--- src/rtl/clk_ratio_sched_if.sv ---
// Config handshake bundle for clk_ratio_sched.
// The host offers a new half-period ratio on cfg_valid/cfg_ratio.
// The scheduler answers with cfg_ready.
interface clk_ratio_sched_if #(
  parameter int RATIO_W = 8
) ();
  logic               cfg_valid;
  logic [RATIO_W-1:0] cfg_ratio;
  logic               cfg_ready;

  modport master (output cfg_valid, output cfg_ratio, input cfg_ready);
  modport slave  (input cfg_valid, input cfg_ratio, output cfg_ready);
endinterface

--- src/rtl/clk_ratio_sched.sv ---
// clk_ratio_sched: run/stop and ratio controller for the divided slow clock.
//
// clock_slower toggles every active_ratio cycles of original_clock, so one slow
// period lasts 2*active_ratio cycles. tick marks each toggle.
// Ratio changes (SWITCH) and stops (STOP) are deferred to the next 1->0 edge of
// clock_slower. As a result, the slow domain only ever sees complete periods.
//
// Optional build macro CLK_RATIO_SCHED_STATS_EN adds period_cnt. period_cnt is a
// 32-bit count of completed slow periods.
module clk_ratio_sched #(
  parameter int RATIO_W       = 8,
  parameter int DEFAULT_RATIO = 5
) (
  input  logic               original_clock,
  input  logic               reset_in,
  input  logic               run_req,
  clk_ratio_sched_if.slave   cfg,
  output logic [RATIO_W-1:0] active_ratio,
  output logic               clock_slower,
  output logic               tick,
  output logic               busy,
  output logic               cfg_err
`ifdef CLK_RATIO_SCHED_STATS_EN
  ,
  output logic [31:0]        period_cnt
`endif
);

  typedef enum logic [1:0] {
    IDLE   = 2'd0,
    RUN    = 2'd1,
    SWITCH = 2'd2,
    STOP   = 2'd3
  } state_e;

  localparam logic [RATIO_W-1:0] RATIO_ZERO = {RATIO_W{1'b0}};
  localparam logic [RATIO_W-1:0] RATIO_ONE  = RATIO_W'(1);
  localparam logic [RATIO_W-1:0] RATIO_DEF  = RATIO_W'(DEFAULT_RATIO);

  state_e             state_q, state_d;
  logic [RATIO_W-1:0] cnt_q, cnt_d;
  logic [RATIO_W-1:0] ratio_q, ratio_d;
  logic [RATIO_W-1:0] pending_q, pending_d;
  logic               clk_slow_q, clk_slow_d;
  logic               tick_q, tick_d;
  logic               busy_q, busy_d;
  logic               err_q, err_d;

  logic               cfg_ready_s;
  logic               xfer_s;
  logic               xfer_ok_s;
  logic               xfer_bad_s;
  logic               toggle_s;
  logic               boundary_s;

  // Config is accepted only in IDLE and RUN, so a pending ratio can never be overwritten.
  assign cfg_ready_s = (state_q == IDLE) || (state_q == RUN);
  assign xfer_s      = cfg.cfg_valid & cfg_ready_s;
  assign xfer_ok_s   = xfer_s & (cfg.cfg_ratio != RATIO_ZERO);
  assign xfer_bad_s  = xfer_s & (cfg.cfg_ratio == RATIO_ZERO);
  // cnt never exceeds ratio-1, so an equality compare is enough to find the toggle cycle.
  assign toggle_s    = (state_q != IDLE) && (cnt_q == (ratio_q - RATIO_ONE));
  assign boundary_s  = toggle_s & clk_slow_q;

  // Half-period counter, clock toggle and tick, plus the state/ratio/error next-state logic.
  always_comb begin
    state_d    = state_q;
    cnt_d      = cnt_q;
    clk_slow_d = clk_slow_q;
    tick_d     = 1'b0;
    ratio_d    = ratio_q;
    pending_d  = pending_q;

    if (xfer_bad_s) begin
      err_d = 1'b1;
    end else begin
      err_d = err_q;
    end

    if (state_q == IDLE) begin
      cnt_d      = RATIO_ZERO;
      clk_slow_d = 1'b0;
    end else if (toggle_s) begin
      cnt_d      = RATIO_ZERO;
      clk_slow_d = ~clk_slow_q;
      tick_d     = 1'b1;
    end else begin
      cnt_d = cnt_q + RATIO_ONE;
    end

    case (state_q)
      IDLE: begin
        // A ratio accepted together with run_req already governs the first period.
        if (xfer_ok_s) begin
          ratio_d = cfg.cfg_ratio;
        end else begin
          ratio_d = ratio_q;
        end
        if (run_req) begin
          state_d = RUN;
        end else begin
          state_d = IDLE;
        end
      end
      RUN: begin
        // A ratio change outranks a stop request; SWITCH re-evaluates run_req at the boundary.
        if (xfer_ok_s) begin
          pending_d = cfg.cfg_ratio;
          state_d   = SWITCH;
        end else if (!run_req) begin
          state_d = STOP;
        end else begin
          state_d = RUN;
        end
      end
      SWITCH: begin
        if (boundary_s) begin
          ratio_d   = pending_q;
          pending_d = RATIO_ZERO;
          state_d   = run_req ? RUN : IDLE;
        end else begin
          state_d = SWITCH;
        end
      end
      STOP: begin
        // run_req returning before the falling edge simply resumes; the count never paused.
        if (run_req) begin
          state_d = RUN;
        end else if (boundary_s) begin
          state_d = IDLE;
        end else begin
          state_d = STOP;
        end
      end
      default: begin
        state_d = IDLE;
      end
    endcase

    busy_d = (state_d != IDLE);
  end

  // State and output registers with synchronous reset that also drops any pending ratio.
  always_ff @(posedge original_clock) begin
    if (reset_in) begin
      state_q    <= IDLE;
      cnt_q      <= RATIO_ZERO;
      ratio_q    <= RATIO_DEF;
      pending_q  <= RATIO_ZERO;
      clk_slow_q <= 1'b0;
      tick_q     <= 1'b0;
      busy_q     <= 1'b0;
      err_q      <= 1'b0;
    end else begin
      state_q    <= state_d;
      cnt_q      <= cnt_d;
      ratio_q    <= ratio_d;
      pending_q  <= pending_d;
      clk_slow_q <= clk_slow_d;
      tick_q     <= tick_d;
      busy_q     <= busy_d;
      err_q      <= err_d;
    end
  end

  assign cfg.cfg_ready = cfg_ready_s;
  assign active_ratio  = ratio_q;
  assign clock_slower  = clk_slow_q;
  assign tick          = tick_q;
  assign busy          = busy_q;
  assign cfg_err       = err_q;

`ifdef CLK_RATIO_SCHED_STATS_EN
  logic [31:0] pcnt_q, pcnt_d;

  // Completed-period counter; boundaries never occur in IDLE, so it holds there.
  always_comb begin
    if (boundary_s) begin
      pcnt_d = pcnt_q + 32'd1;
    end else begin
      pcnt_d = pcnt_q;
    end
  end

  // Period counter register.
  always_ff @(posedge original_clock) begin
    if (reset_in) begin
      pcnt_q <= 32'd0;
    end else begin
      pcnt_q <= pcnt_d;
    end
  end

  assign period_cnt = pcnt_q;
`endif

endmodule
--- src/flat_wrapper.sv ---
// flat-port wrapper written by rule: the top's interface ports become plain ports
module clk_ratio_sched_flat 
#(
  parameter int RATIO_W       = 8,
  parameter int DEFAULT_RATIO = 5
)
  (original_clock, reset_in, run_req, active_ratio, clock_slower, tick, busy, cfg_err, cfg_cfg_valid, cfg_cfg_ratio, cfg_cfg_ready);
  clk_ratio_sched_if #(.RATIO_W(RATIO_W)) cfg_i ();
  input  logic original_clock;
  input  logic reset_in;
  input  logic run_req;
  output logic [RATIO_W-1:0] active_ratio;
  output logic clock_slower;
  output logic tick;
  output logic busy;
  output logic cfg_err;
  input wire logic [$bits(cfg_i.cfg_valid)-1:0] cfg_cfg_valid;
  input wire logic [$bits(cfg_i.cfg_ratio)-1:0] cfg_cfg_ratio;
  output wire logic [$bits(cfg_i.cfg_ready)-1:0] cfg_cfg_ready;
  assign cfg_i.cfg_valid = cfg_cfg_valid;
  assign cfg_i.cfg_ratio = cfg_cfg_ratio;
  assign cfg_cfg_ready = cfg_i.cfg_ready;
  clk_ratio_sched #(.RATIO_W(RATIO_W), .DEFAULT_RATIO(DEFAULT_RATIO)) u_core (.original_clock(original_clock), .reset_in(reset_in), .run_req(run_req), .cfg(cfg_i), .active_ratio(active_ratio), .clock_slower(clock_slower), .tick(tick), .busy(busy), .cfg_err(cfg_err));
endmodule
--- config.mk ---
export PLATFORM = ihp-sg13g2
export DESIGN_NAME = clk_ratio_sched_flat
export DESIGN_NICKNAME = d
export VERILOG_FILES = /design/src/rtl/clk_ratio_sched_if.sv /design/src/rtl/clk_ratio_sched.sv /design/src/flat_wrapper.sv
export SDC_FILE = /design/constraint.sdc
export NUM_CORES = 1
export LEC_CHECK = 0
export BUFFER_PORTS_ARGS = -buffer_cell sg13g2_buf_2
export CORE_MARGIN = 22
export CORE_UTILIZATION = 53
export CTS_BUF_LIST = sg13g2_buf_2 sg13g2_buf_4 sg13g2_buf_8
export CTS_CLUSTER_SIZE = 6
export DETAILED_ROUTE_END_ITERATION = 8
export MAX_ROUTING_LAYER = Metal4
export PLACE_DENSITY = 0.91
export SKIP_LAST_GASP = 1
export SLEW_MARGIN = 20
export SYNTH_ARGS = -nofsm -noshare
export SYNTH_HDL_FRONTEND = slang
export SYNTH_SLANG_ARGS = --single-unit
--- constraint.sdc ---
create_clock -name original_clock -period 1.4 [get_ports original_clock]
set_input_delay 0.14 -clock original_clock [delete_from_list [all_inputs] [get_ports original_clock]]
set_output_delay 0.14 -clock original_clock [all_outputs]
set_load 0.005 [all_outputs]
Yosys cells after proc, flatten, opt, wreduce, memory -nomap -nowiden --
Cells that the tools add are included.
Storage, ports and cells: bits in registers 30, input bits 12, output and inout port bits 13, logic and storage cells 48
Operators by class: add/subtract/negate cells 2, equality and inequality tests 7, mux-type cells 13, bitwise gates (word level) 5, reduce and logical (&&, ||, !) cells 13
Operators with widths (count):
- 8-bit one-hot mux with 2 select lines | 2
- 8-bit two-way mux | 3
- 2-bit two-way mux | 5
- 8-bit by 1-bit adder with 8-bit output (second input constant) | 1
- 8-bit == test | 1
- 8-bit logical NOT | 1
- 2-bit one-hot mux with 4 select lines | 1
- 2-bit nonzero test | 4
- 8-bit nonzero test | 1
- 8-bit by 1-bit subtractor with 8-bit output (second input constant) | 1
- 2-bit by 1-bit != test with 1-bit output (second input constant) | 3
- 3-bit AND reduction | 2
- 1-bit AND | 4
- 2-bit == test (second input constant) | 2
- 3-bit OR reduction | 1
- 2-bit by 1-bit == test with 1-bit output (second input constant) | 1
- 2-bit logical NOT | 1
- 1-bit two-way mux | 2
- 2-bit OR reduction | 1
- 1-bit logical AND | 1
- 1-bit logical OR | 1
- 1-bit NOT | 1

Logic depth before layout (Yosys ltp) --
Gate-level depths: netlist (run 1).
depth in word-level cells 8, gate-level depth with buffers 7, mapped depth without buffers 6

Worst setup path after synthesis (run 1) --
No wires, ideal clock.
path type reg2reg, start point reg u_core.ratio_q[0], in the netlist u_core.active_ratio[0], end point reg u_core.pending_q[0], setup time 122 ps, arrival 1234 ps, data required time 1278 ps, path slack 45 ps, stages on the path, launching flop included 8, path buffers 1, clock period less this slack 1355 ps, cells stage by stage dfrbpq_1 > or4_1 > nor3_1 > mux2_1 > or4_2 > o21ai_1 > buf_2 > o21ai_1
On the way: word-level cells in the longest chain between the ends 6
RTL lines:
- start, declared | RTL line clk_ratio_sched.sv:42 | logic [RATIO_W-1:0] ratio_q, ratio_d;
- start signal, assigned | RTL line clk_ratio_sched.sv:157 | ratio_q <= ratio_d;
- 8-bit by 1-bit subtractor with 8-bit output | RTL line clk_ratio_sched.sv:62 | assign toggle_s = (state_q != IDLE) && (cnt_q == (ratio_q - RATIO_ONE));
- 8-bit == test | RTL line clk_ratio_sched.sv:62
- 1-bit logical AND | RTL line clk_ratio_sched.sv:62
- 1-bit AND | RTL line clk_ratio_sched.sv:63 | assign boundary_s = toggle_s & clk_slow_q;
- 2-bit by 1-bit != test with 1-bit output (no source line)
- 3-bit AND reduction (no source line)
- end signal, assigned | RTL line clk_ratio_sched.sv:158 | pending_q <= pending_d;
- end, declared | RTL line clk_ratio_sched.sv:43 | logic [RATIO_W-1:0] pending_q, pending_d;
Every way passes these cells. A chain may end at the register's enable or synchronous reset.

Worst setup path in the final report (run 1) --
start point reg u_core.ratio_q[2], in the netlist u_core.active_ratio[2], end point reg u_core.ratio_q[2], in the netlist u_core.active_ratio[2]
On the way: word-level cells in the longest chain between the ends 6
RTL lines (RTL line):
- 8-bit by 1-bit subtractor with 8-bit output | clk_ratio_sched.sv:62
- 8-bit == test | clk_ratio_sched.sv:62
- 1-bit logical AND | clk_ratio_sched.sv:62
- 1-bit AND | clk_ratio_sched.sv:63
- 2-bit by 1-bit != test with 1-bit output (no source line)
- 3-bit AND reduction (no source line)
Every way passes these cells.

==> results of run 1 <==
==> synth_stat cells, drive strengths merged <==
master	instances
or4	2
xor2	7
a221oi	2
o21ai	17
nand2b	4
or2	4
xnor2	6
dfrbpq	30
buf	6
tiehi	1
nand3b	2
nand3	2
nand4	1
mux2	12
nand2	23
a22oi	2
inv	14
a21oi	13
and4	1
nor2	18
nor2b	12
nor3	1
nor4	6
and3	1
and2	5
==> final cells by class <==
type	instances	share of cell area (%)
repair buffers	47	11.0
clock buffers	9	3.42
inverters	14	1.99
flip-flops and latches	30	38.6
tie cells	30	5.70
clock inverters	2	0.285
multi-input cells	141	39.0
==> worst min-delay path by stage <==
stage                     endpoint                start  slack (ps)  cells past startpoint
6_report       u_core.pending_q[2]     cfg_cfg_ratio[2]         100                      3
2_1_floorplan  u_core.pending_q[0]     cfg_cfg_ratio[0]         240                      2
3_5_place_dp   u_core.pending_q[1]  u_core.pending_q[1]         290                      2
3_3_place_gp   u_core.pending_q[5]  u_core.pending_q[5]         290                      2
5_1_grt        u_core.pending_q[4]     cfg_cfg_ratio[4]          70                      3
4_1_cts        u_core.pending_q[6]     cfg_cfg_ratio[6]          80                      3
==> routing by layer <==
| metal | vias up | GRT usage [%] |
|---|---|---|
| Metal1 | 800 | - |
| Metal2 | 615 | 15.8 |
| Metal3 | 20 | 8.09 |
| Metal4 | 0 | 0 |
| Metal5 | - | - |
==> logic make-up after synthesis <==
group | count (synthesis)
simple gates | 82
compound gates | 34
flops | 30
buf+inv | 20
xor+xnor | 13
mux | 12
other cells | 1
==> through the flow <==
step           hold WS, ps  utilization, %  setup WS (ps)  instances  power, mW
2_1_floorplan          236               -           44.7        221       1.44
3_3_place_gp           288            63.2           5.69        258       1.53
3_5_place_dp           294            63.2          -18.6        258       1.54
4_1_cts               84.7            66.3          -11.4        272       1.99
5_1_grt               74.3            66.6           -101        273       2.07
6_report              96.2            66.6          -8.07        273       1.97
==> cells in the final DEF (no fill, tap or decap) <==
master	instances
buf_2	26
and4_1	1
xnor2_1	6
nor2_1	17
nand2b_1	4
or4_2	1
nor2_2	1
xor2_1	7
nor3_2	1
nor2b_1	12
a221oi_1	2
buf_8	1
or2_2	1
mux2_1	12
and3_1	1
inv_1	16
o21ai_1	17
nand4_1	1
nand3_1	2
nor4_1	3
or2_1	3
nand3b_1	2
a21oi_2	1
a21oi_1	12
a22oi_1	2
and2_1	5
buf_4	11
dfrbpq_2	3
buf_1	18
tiehi	30
nand2_1	23
dfrbpq_1	27
nor4_2	3
or4_1	1
==> state kept, by name, summed over array words and instances, names as in the netlist <==
signal               flops
u_core.active_ratio      8
u_core.cnt_q             8
u_core.pending_q         8
u_core.state_q           2
u_core.busy              1
u_core.cfg_err           1
u_core.clock_slower      1
u_core.tick              1
==> repair_timing <==
action                                  CTS  global route
resized for setup                         4             4
pin swaps                                 2             7
endpoints found under the setup margin    8            26
setup buffers                             3             2
==> report_power, final <==
part           total, mW  switching [mW]  internal [mW]
clock              0.438           0.200          0.239
sequential          1.25          0.0301           1.22
combinational      0.285           0.143          0.142
==> tightest hold or removal path, stage by stage <==
cell and delay, ps:
buf_2 70, nand2_1 30, o21ai_1 40
==> results.tsv, run 1 <==
stage	metric	value	unit
placement	post_dp_cell_area	0.00363	mm^2
sta	tightest_slew	326	ps
synthesis	ys_seq_area_share	47.6	%
detailed_routing	drc	0	
sta	fmax	0.710	GHz
final_layout	final_area	0.00382	mm^2
detailed_routing	ant_nets	0	
final_layout	drive_above_1_share	17.9	%
floorplan	die_y	120	um
setup_path	critPathMaxFanout	8	
setup_path	r2r_slack	-8	ps
final_layout	seqCellArea	0.00148	mm^2
setup_path	cpMaxStageDelayCell	a221oi_1	
sta	fin_crit_sh	101	%
synthesis	synth_compound_area_share	10.6	%
global_routing	grt_max_degree	9	
sta	tns	-11.4	ps
sta	skew	6.79	ps
power_and_ir_drop	p_leak	136	nW
synthesis	syn_inst	192	
cts	clkSinkCount	30	
sta	drv_slew	0	
sta	setup_viol_count_final	2	
synthesis	synthMuxAreaShare	7.05	%
setup_path	required	1500	ps
detailed_routing	highest_layer	Metal4	
cts	hold_buffers	0	
power_and_ir_drop	p_per_area	517	mW/mm^2
setup_path	crit_path_start_kind	flip-flop	
floorplan	ios	25	
setup_path	worst_ep_arrival_time	1510	ps
floorplan	core	0.00573	mm^2
global_routing	grt_pass1_wl	8.95	mm
global_routing	track_usage	7.97	%
sta	layout_setup_ws	-8.07	ps
synthesis	synth-seq-cells	30	
setup_path	critPathMaxStageDelay	220	ps
detailed_routing	drt-initial-drc-count	51	
setup_path	cp-startpoint	u_core.active_ratio[2]	
detailed_routing	wirelength_metal2	3.16	mm
global_routing	grt_overflow	0	
detailed_routing	dr_total_vias	1435	
cts	cts_buffer_depth	2	
synthesis	synth_xor_area_share	6.11	%
cts	numCtsBuffers	9	
setup_path	crit_type	reg -> reg	
synthesis	yosys.area.top_type	dfrbpq_1	
setup_path	path_cells	buf_2, nor4_2, buf_1, nor2_2, a221oi_1, nor4_2, a22oi_1, buf_8, mux2_1	
cts	cts_tree	done	
synthesis	ys_types	31	
power_and_ir_drop	ir_worst_vdd	5020	uV
setup_path	path_depth	9	
setup_path	cpMostUsedCell	nor4_2	
detailed_routing	wl_metal4	94	um
synthesis	synth_top_area_share	47.6	%
setup_path	critPathBufInv	3	
cts	clkTransAtPathRegs	40	ps
floorplan	rows	20	
placement	dp.final_hpwl	4.22	mm
job	maxCapViolations	0	
final_layout	final_nets	285	
cts	htreeDepth	3	
setup_path	reg2reg_from	u_core.active_ratio[2]	
final_layout	multi_input_area	0.00149	mm^2
setup_path	end_kind	flip-flop	
detailed_routing	drt_wl_total	5.42	mm
synthesis	synth-simple-area-share	24.2	%
synthesis	synth_comb_area_leader	simple AND/OR/NAND/NOR gates	
setup_path	timing.rr.end	u_core.active_ratio[2]	
synthesis	synth_area_per_cell	16.1	um^2
synthesis	netlist_top_cells_area	dfrbpq_1 (48%), mux2_1 (7.1%), nand2_1 (5.4%)	
final_layout	area_growth	23.8	%
worst_hold_path	min_path_type	in -> reg	
status	status	finished, violations left	
sta	min_period	1410	ps
setup_path	rr_worst_depth	9	
global_routing	grt_pass1_vias	1523	
synthesis	synth_warnings	1	
detailed_routing	viasPerCell	5.26	
placement	port-buffer-count	24	
cts	insertion_delay	220	ps
floorplan	initial_core_util	53.8	%
sta	rsz0062_at_grt	true	
detailed_routing	drt_first_pass_iters	4	
sta	hold_viol	0	
placement	gp_congestion	0.623	
detailed_routing	route.metal3.wl	2.17	mm
sta	slew_headroom	87.0	%
floorplan	num_tap_cells	0	
setup_path	critical_path.top_delay_family	compound AO/OA/AOI/OAI gates	
final_layout	nFillCells	293	
synthesis	netlist_area	0.00309	mm^2
status	violations	setup timing	
global_routing	antenna_found_initial	0	
floorplan	dieWidth	120	um
final_layout	antenna_cells	0	
sta	drv_fanout	0	
detailed_routing	wl_per_cell	19.8	um
floorplan	dieArea	0.0145	mm^2
setup_path	crit_path_end	u_core.active_ratio[2]	
cts	cts_root_buffer	buf_4	
(Power assumes the default switching activity.)
==> inputs of run 2 (changes only) <==
CORE_UTILIZATION = 35   (was 53)
HOLD_SLACK_MARGIN = 0.02   (was unset)
PLACE_DENSITY = unset   (was 0.91)
==> results.tsv, run 2 (synthesized netlist as in run 1, its figures left out) <==
stage	metric	value	unit	change
status	status	completed		was finished, violations left
placement	pre_cts_slack	-6.46	ps	was -18.6 ps
setup_path	rr_worst_depth	7		was 9
sta	layout_setup_ws	1.12	ps	was -8.07 ps
final_layout	utilization	45.4	%	was 66.6%
setup_path	end_kind	flip-flop		unchanged
floorplan	initial_core_util	36.3	%	was 53.8%
global_routing	metal4_usage	0	%	unchanged
detailed_routing	ant_nets	0		unchanged
sta	tns	0	ps	was -11.4 ps
detailed_routing	drt-initial-drc-count	37		was 51
final_layout	antenna_cells	0		unchanged
setup_path	reg2reg_from	u_core.active_ratio[0]		was u_core.active_ratio[2]
setup_path	r2r_slack	1	ps	was -8 ps
sta	skew	5.47	ps	was 6.79 ps
sta	setup_viol_count_final	0		was 2
cts	clkSinkCount	30		unchanged
setup_path	crit_path_start_kind	flip-flop		unchanged
worst_hold_path	hold_depth	3		unchanged
worst_hold_path	min_path_type	in -> reg		unchanged
setup_path	critical_path.top_delay_family	simple AND/OR/NAND/NOR gates		was compound AO/OA/AOI/OAI gates
placement	port-buffer-count	24		unchanged
cts	insertion_delay	220	ps	about the same
final_layout	area_growth	25.0	%	was 23.8%
setup_path	required	1500	ps	about the same
final_layout	final_cell_mix	buf_2 (30), tiehi (30), dfrbpq_1 (28)		was tiehi (30), dfrbpq_1 (27), buf_2 (26)
final_layout	multi_input_area	0.00150	mm^2	was 0.00149 mm^2
final_layout	nFillCells	532		was 293
detailed_routing	viasPerCell	5.19		was 5.26
sta	slew_headroom	87.0	%	about the same
global_routing	grtUsagemetal2	10.8	%	was 15.8%
sta	hold_viol	0		unchanged
detailed_routing	drc	0		unchanged
worst_hold_path	whs_endpoint	u_core.pending_q[6]		was u_core.pending_q[2]
floorplan	dieWidth	138	um	was 120 um
setup_path	critPathMaxFanout	8		unchanged
setup_path	path_cells	or4_1, nor4_2, a221oi_1, or4_2, o21ai_1, buf_8, o21ai_1		was buf_2, nor4_2, buf_1, nor2_2, a221oi_1, nor4_2, a22oi_1, buf_8, mux2_1
final_layout	final_nets	284		was 285
setup_path	timing.rr.end	u_core.pending_q[5]		was u_core.active_ratio[2]
sta	fin_crit_sh	99.9	%	was 101%
global_routing	grt_util_metal3	6.47	%	was 8.09%
power_and_ir_drop	p_leak	303	nW	was 136 nW
cts	htreeDepth	3		unchanged
power_and_ir_drop	p_per_area	520	mW/mm^2	was 517 mW/mm^2
setup_path	critPathBufInv	1		was 3
detailed_routing	drt_first_pass_iters	4		unchanged
global_routing	grt_pass1_wl	8.79	mm	was 8.95 mm
setup_path	critPathMaxStageDelay	280	ps	was 220 ps
power_and_ir_drop	ir_worst_vdd	4750	uV	was 5020 uV
global_routing	grt_max_degree	9		unchanged
final_layout	drive_above_1_share	19.9	%	was 17.9%
floorplan	die_y	138	um	was 120 um
final_layout	instances_no_fill	272		was 273
setup_path	cpMaxStageDelayCell	or4_2		was a221oi_1
sta	min_period	1400	ps	was 1410 ps
cts	hold_buffers	0		unchanged
worst_hold_path	min_from	cfg_cfg_ratio[6]		was cfg_cfg_ratio[2]
floorplan	core	0.00849	mm^2	was 0.00573 mm^2
global_routing	grt.busiest_layer	Metal2		unchanged
sta	rsz0062_at_grt	true		unchanged
placement	dp.cells	261		was 258
cts	cts_root_buffer	buf_4		unchanged
sta	drv_slew	0		unchanged
placement	dp.final_hpwl	4.36	mm	was 4.22 mm
global_routing	grt_overflow	0		unchanged
setup_path	cpMostUsedCell	o21ai_1		was nor4_2
floorplan	rows	24		was 20
setup_path	crit_type	reg -> reg		unchanged
floorplan	dieArea	0.0190	mm^2	was 0.0145 mm^2
detailed_routing	drt_wl_total	5.60	mm	was 5.42 mm
cts	cts_buffer_depth	2		unchanged
sta	fmax	0.715	GHz	was 0.710 GHz
cts	clkTransAtPathRegs	40	ps	about the same
cts	cts_tree	done		unchanged
placement	gp_congestion	0.618		was 0.623
cts	numCtsBuffers	9		unchanged
detailed_routing	wl_per_cell	20.6	um	was 19.8 um
setup_path	worst_ep_arrival_time	1500	ps	was 1510 ps
global_routing	grt_pass1_vias	1493		was 1,523
global_routing	antenna_found_initial	0		unchanged
floorplan	ios	25		unchanged
sta	drv_fanout	0		unchanged
detailed_routing	dr_total_vias	1412		was 1,435
floorplan	num_tap_cells	0		unchanged
global_routing	track_usage	5.83	%	was 7.97%
final_layout	seqCellArea	0.00147	mm^2	was 0.00148 mm^2
job	maxCapViolations	0		unchanged
sta	tightest_slew	327	ps	was 326 ps
## run 2: changes by cell type in the layout (fill, tap and decap cells not counted), moves of 2 or more
cell,delta
buf_1,-6
buf_2,+4
buf_4,-2
buf_8,+3
## run 2: timing repair
| item | in CTS | in global routing |
|---|---|---|
| setup endpoints to repair | 13 | 27 |
| pin swaps | 2 | 4 |
| gates resized for setup | 3 | 8 |
| gates cloned | 0 | 0 |
| setup buffers | 0 | 1 |
## run 2: report_power, final
| group | switching [mW] | internal, mW | total (mW) |
|---|---|---|---|
| Combinational | 0.154 | 0.156 | 0.310 |
| Clock | 0.209 | 0.239 | 0.448 |
| Sequential | 0.0257 | 1.22 | 1.25 |
## run 2: final cells by class
cell class	instances	share of cell area (%)
Inverter	14	1.98
Sequential cell	30	38.2
Clock inverter	2	0.282
Multi-Input combinational cell	141	38.8
Timing Repair Buffer	46	11.8
Tie cell	30	5.64
Clock buffer	9	3.39
## run 2: how the worst max path moves through the flow
stage                                start                   to  slack [ps]  cells past startpoint
global route        u_core.active_ratio[3]  u_core.pending_q[4]         -70                      8
detailed placement  u_core.active_ratio[1]  u_core.pending_q[4]          -6                      7
finish              u_core.active_ratio[0]  u_core.pending_q[5]           1                      7
CTS                 u_core.active_ratio[3]  u_core.pending_q[4]          -5                      8
global placement    u_core.active_ratio[1]  u_core.pending_q[2]          20                      7
floorplan           u_core.active_ratio[0]  u_core.pending_q[0]          40                      7
## run 2: tightest hold or removal path: cells and delay by family
| family | cells | cell delay, ps |
|---|---|---|
| and+or+nand+nor | 1 | 40 |
| AOI/OAI and AO/OA | 1 | 40 |
| buffers and inverters | 1 | 70 |
## run 2: layer usage
layer	vias to the layer above	wire [um]
Metal2	609	3110
Metal4	0	54
Metal5	-	0
Metal1	793	-
Metal3	10	2430
## run 2: metrics by stage
stage	hold WS (ps)	instance area, um^2	total power, mW
5_1_grt	68.5	3860	2.09
3_5_place_dp	290	3670	1.55
2_1_floorplan	236	3300	1.44
6_report	89.5	3860	2.00
3_3_place_gp	287	3670	1.55
4_1_cts	80.6	3820	2.01
==> inputs of run 3 (changes only) <==
CORE_MARGIN = 18   (was 22)
==> results.tsv, run 3 (synthesized netlist as in run 1, its figures left out) <==
stage	metric	value	unit	change
detailed_routing	drc	0		unchanged
setup_path	crit_path_start_kind	flip-flop		unchanged
setup_path	worst_ep_arrival_time	1570	ps	was 1500 ps
status	violations	setup timing		
sta	drv_fanout	0		unchanged
final_layout	nFillCells	528		was 532
power_and_ir_drop	p_switching	389	uW	about the same
global_routing	track_usage	6.52	%	was 5.83%
power_and_ir_drop	seqPwrFrac	62.4	%	was 62.2%
cts	cts_root_buffer	buf_4		unchanged
placement	gp_congestion	0.595		was 0.618
sta	skew	5.21	ps	was 5.47 ps
cts	clkTransAtPathRegs	40	ps	about the same
cts	insertion_delay	220	ps	about the same
sta	tightest_slew	338	ps	was 327 ps
power_and_ir_drop	power	2.00	mW	about the same
worst_hold_path	min_path_type	in -> reg		unchanged
power_and_ir_drop	swShare	19.4	%	about the same
detailed_routing	viasPerCell	5.08		was 5.19
global_routing	grt_max_degree	9		unchanged
sta	rsz0062_at_grt	true		unchanged
power_and_ir_drop	p_leak	301	nW	was 303 nW
final_layout	multi_input_area	0.00152	mm^2	was 0.00150 mm^2
cts	numCtsBuffers	9		unchanged
detailed_routing	drt_first_pass_iters	4		unchanged
status	status	finished, violations left		was completed
sta	drv_slew	0		unchanged
placement	pre_cts_slack	-104	ps	was -6.46 ps
setup_path	crit_type	reg -> reg		unchanged
final_layout	final_nets	290		was 284
global_routing	antenna_found_initial	0		unchanged
sta	tns	-732	ps	was 0 ps
global_routing	grt_pass1_vias	1412		was 1,493
floorplan	initial_core_util	36.3	%	unchanged
cts	cts_buffer_depth	2		unchanged
power_and_ir_drop	p_int	1.61	mW	was 1.62 mW
sta	fin_crit_sh	104	%	was 99.9%
floorplan	num_tap_cells	0		unchanged
sta	min_period	1460	ps	was 1400 ps
cts	hold_buffers	0		unchanged
sta	setup_viol_count_final	22		was 0
placement	port-buffer-count	24		unchanged
power_and_ir_drop	share_comb_of_total_power	15.3	%	was 15.5%
final_layout	drive_above_1_share	20.5	%	was 19.9%
power_and_ir_drop	p_per_area	510	mW/mm^2	was 520 mW/mm^2
floorplan	die_y	130	um	was 138 um
sta	fmax	0.685	GHz	was 0.715 GHz
detailed_routing	wl_per_cell	20.0	um	was 20.6 um
global_routing	grt_pass1_wl	8.64	mm	was 8.79 mm
placement	dp.final_hpwl	4.27	mm	was 4.36 mm
floorplan	dieWidth	130	um	was 138 um
setup_path	critPathMaxFanout	8		unchanged
setup_path	end_kind	flip-flop		unchanged
final_layout	area_growth	27.2	%	was 25.0%
floorplan	rows	24		unchanged
sta	layout_setup_ws	-59.4	ps	was 1.12 ps
placement	post_dp_cell_area	0.00365	mm^2	was 0.00367 mm^2
cts	cts_tree	done		unchanged
power_and_ir_drop	ir_worst_vdd	3430	uV	was 4750 uV
detailed_routing	dr_total_vias	1411		was 1,412
final_layout	final_area	0.00392	mm^2	was 0.00386 mm^2
cts	htreeDepth	3		unchanged
final_layout	seqCellArea	0.00147	mm^2	unchanged
power_and_ir_drop	p_clk_share	22.4	%	about the same
floorplan	dieArea	0.0169	mm^2	was 0.0190 mm^2
setup_path	required	1510	ps	was 1500 ps
detailed_routing	ant_nets	0		unchanged
detailed_routing	drt_wl_total	5.55	mm	was 5.60 mm
sta	slew_headroom	86.5	%	was 87.0%
final_layout	antenna_cells	0		unchanged
global_routing	grt_overflow	0		unchanged
floorplan	core	0.00849	mm^2	unchanged
detailed_routing	drt-initial-drc-count	58		was 37
cts	clkSinkCount	30		unchanged
final_layout	final_common_cell	tiehi		
final_layout	final_cell_mix	tiehi (30), dfrbpq_1 (28), buf_2 (25)		was buf_2 (30), tiehi (30), dfrbpq_1 (28)
sta	hold_viol	0		unchanged
floorplan	ios	25		unchanged
job	maxCapViolations	0		unchanged
run 3: per-layer routing:
metal / global-route usage, % / routed length, um / part of all wire (%)
Metal2: 12.4 / 3170 / 57
Metal3: 6.96 / 2300 / 41
Metal4: 0 / 76 / 1.4
Metal5: - / 0 / 0
run 3: power by group through the flow:
| stage | clock network (mW) | logic (mW) | registers (mW) |
|---|---|---|---|
| detailed placement | 0 | 0.281 | 1.26 |
| finish | 0.448 | 0.306 | 1.25 |
| global route | 0.506 | 0.338 | 1.25 |
| floorplan | 0 | 0.179 | 1.26 |
| CTS | 0.470 | 0.289 | 1.25 |
| global placement | 0 | 0.278 | 1.26 |
run 3: area by class of cell:
| class | count | share of cell area (%) |
|---|---|---|
| Multi-Input combinational cell | 141 | 38.7 |
| Sequential cell | 30 | 37.5 |
| Timing Repair Buffer | 52 | 12.6 |
| Tie cell | 30 | 5.55 |
| Clock buffer | 9 | 3.33 |
| Inverter | 14 | 1.94 |
| Clock inverter | 2 | 0.277 |
run 3: critical path, cell delays in order (launching register included):
cell      delay (ps)
dfrbpq_2         200
or4_1            250
nor3_2           100
mux2_1           200
or4_2            280
o21ai_1          140
buf_8            120
o21ai_1           50
run 3: per-stage QoR:
| step | cells | hold slack (ps) | utilization (%) |
|---|---|---|---|
| 3_5_place_dp | 262 | 289 | 43.0 |
| 4_1_cts | 275 | 78.8 | 45.3 |
| 3_3_place_gp | 262 | 288 | 43.0 |
| 6_report | 278 | 85.6 | 46.2 |
| 2_1_floorplan | 221 | 236 | - |
| 5_1_grt | 278 | 68.6 | 46.2 |
run 3: what timing repair did:
action | in CTS | in global routing
setup endpoints to repair | 26 | 29
pin swaps | 8 | 8
endpoints found under the hold margin | 0 | 0
setup buffers | 2 | 4
resized for setup | 8 | 10
run 3: path summary, 6_finish.rpt:
kind / start / endpoint / slack [ps] / depth (start not counted)
max: u_core.active_ratio[3] / u_core.pending_q[7] / -60 / 7
min: reset_in / u_core.cfg_err / 90 / 2
max reg2reg: u_core.active_ratio[3] / u_core.pending_q[7] / -60 / 7
min reg2reg: u_core.pending_q[3] / u_core.pending_q[3] / 300 / 2
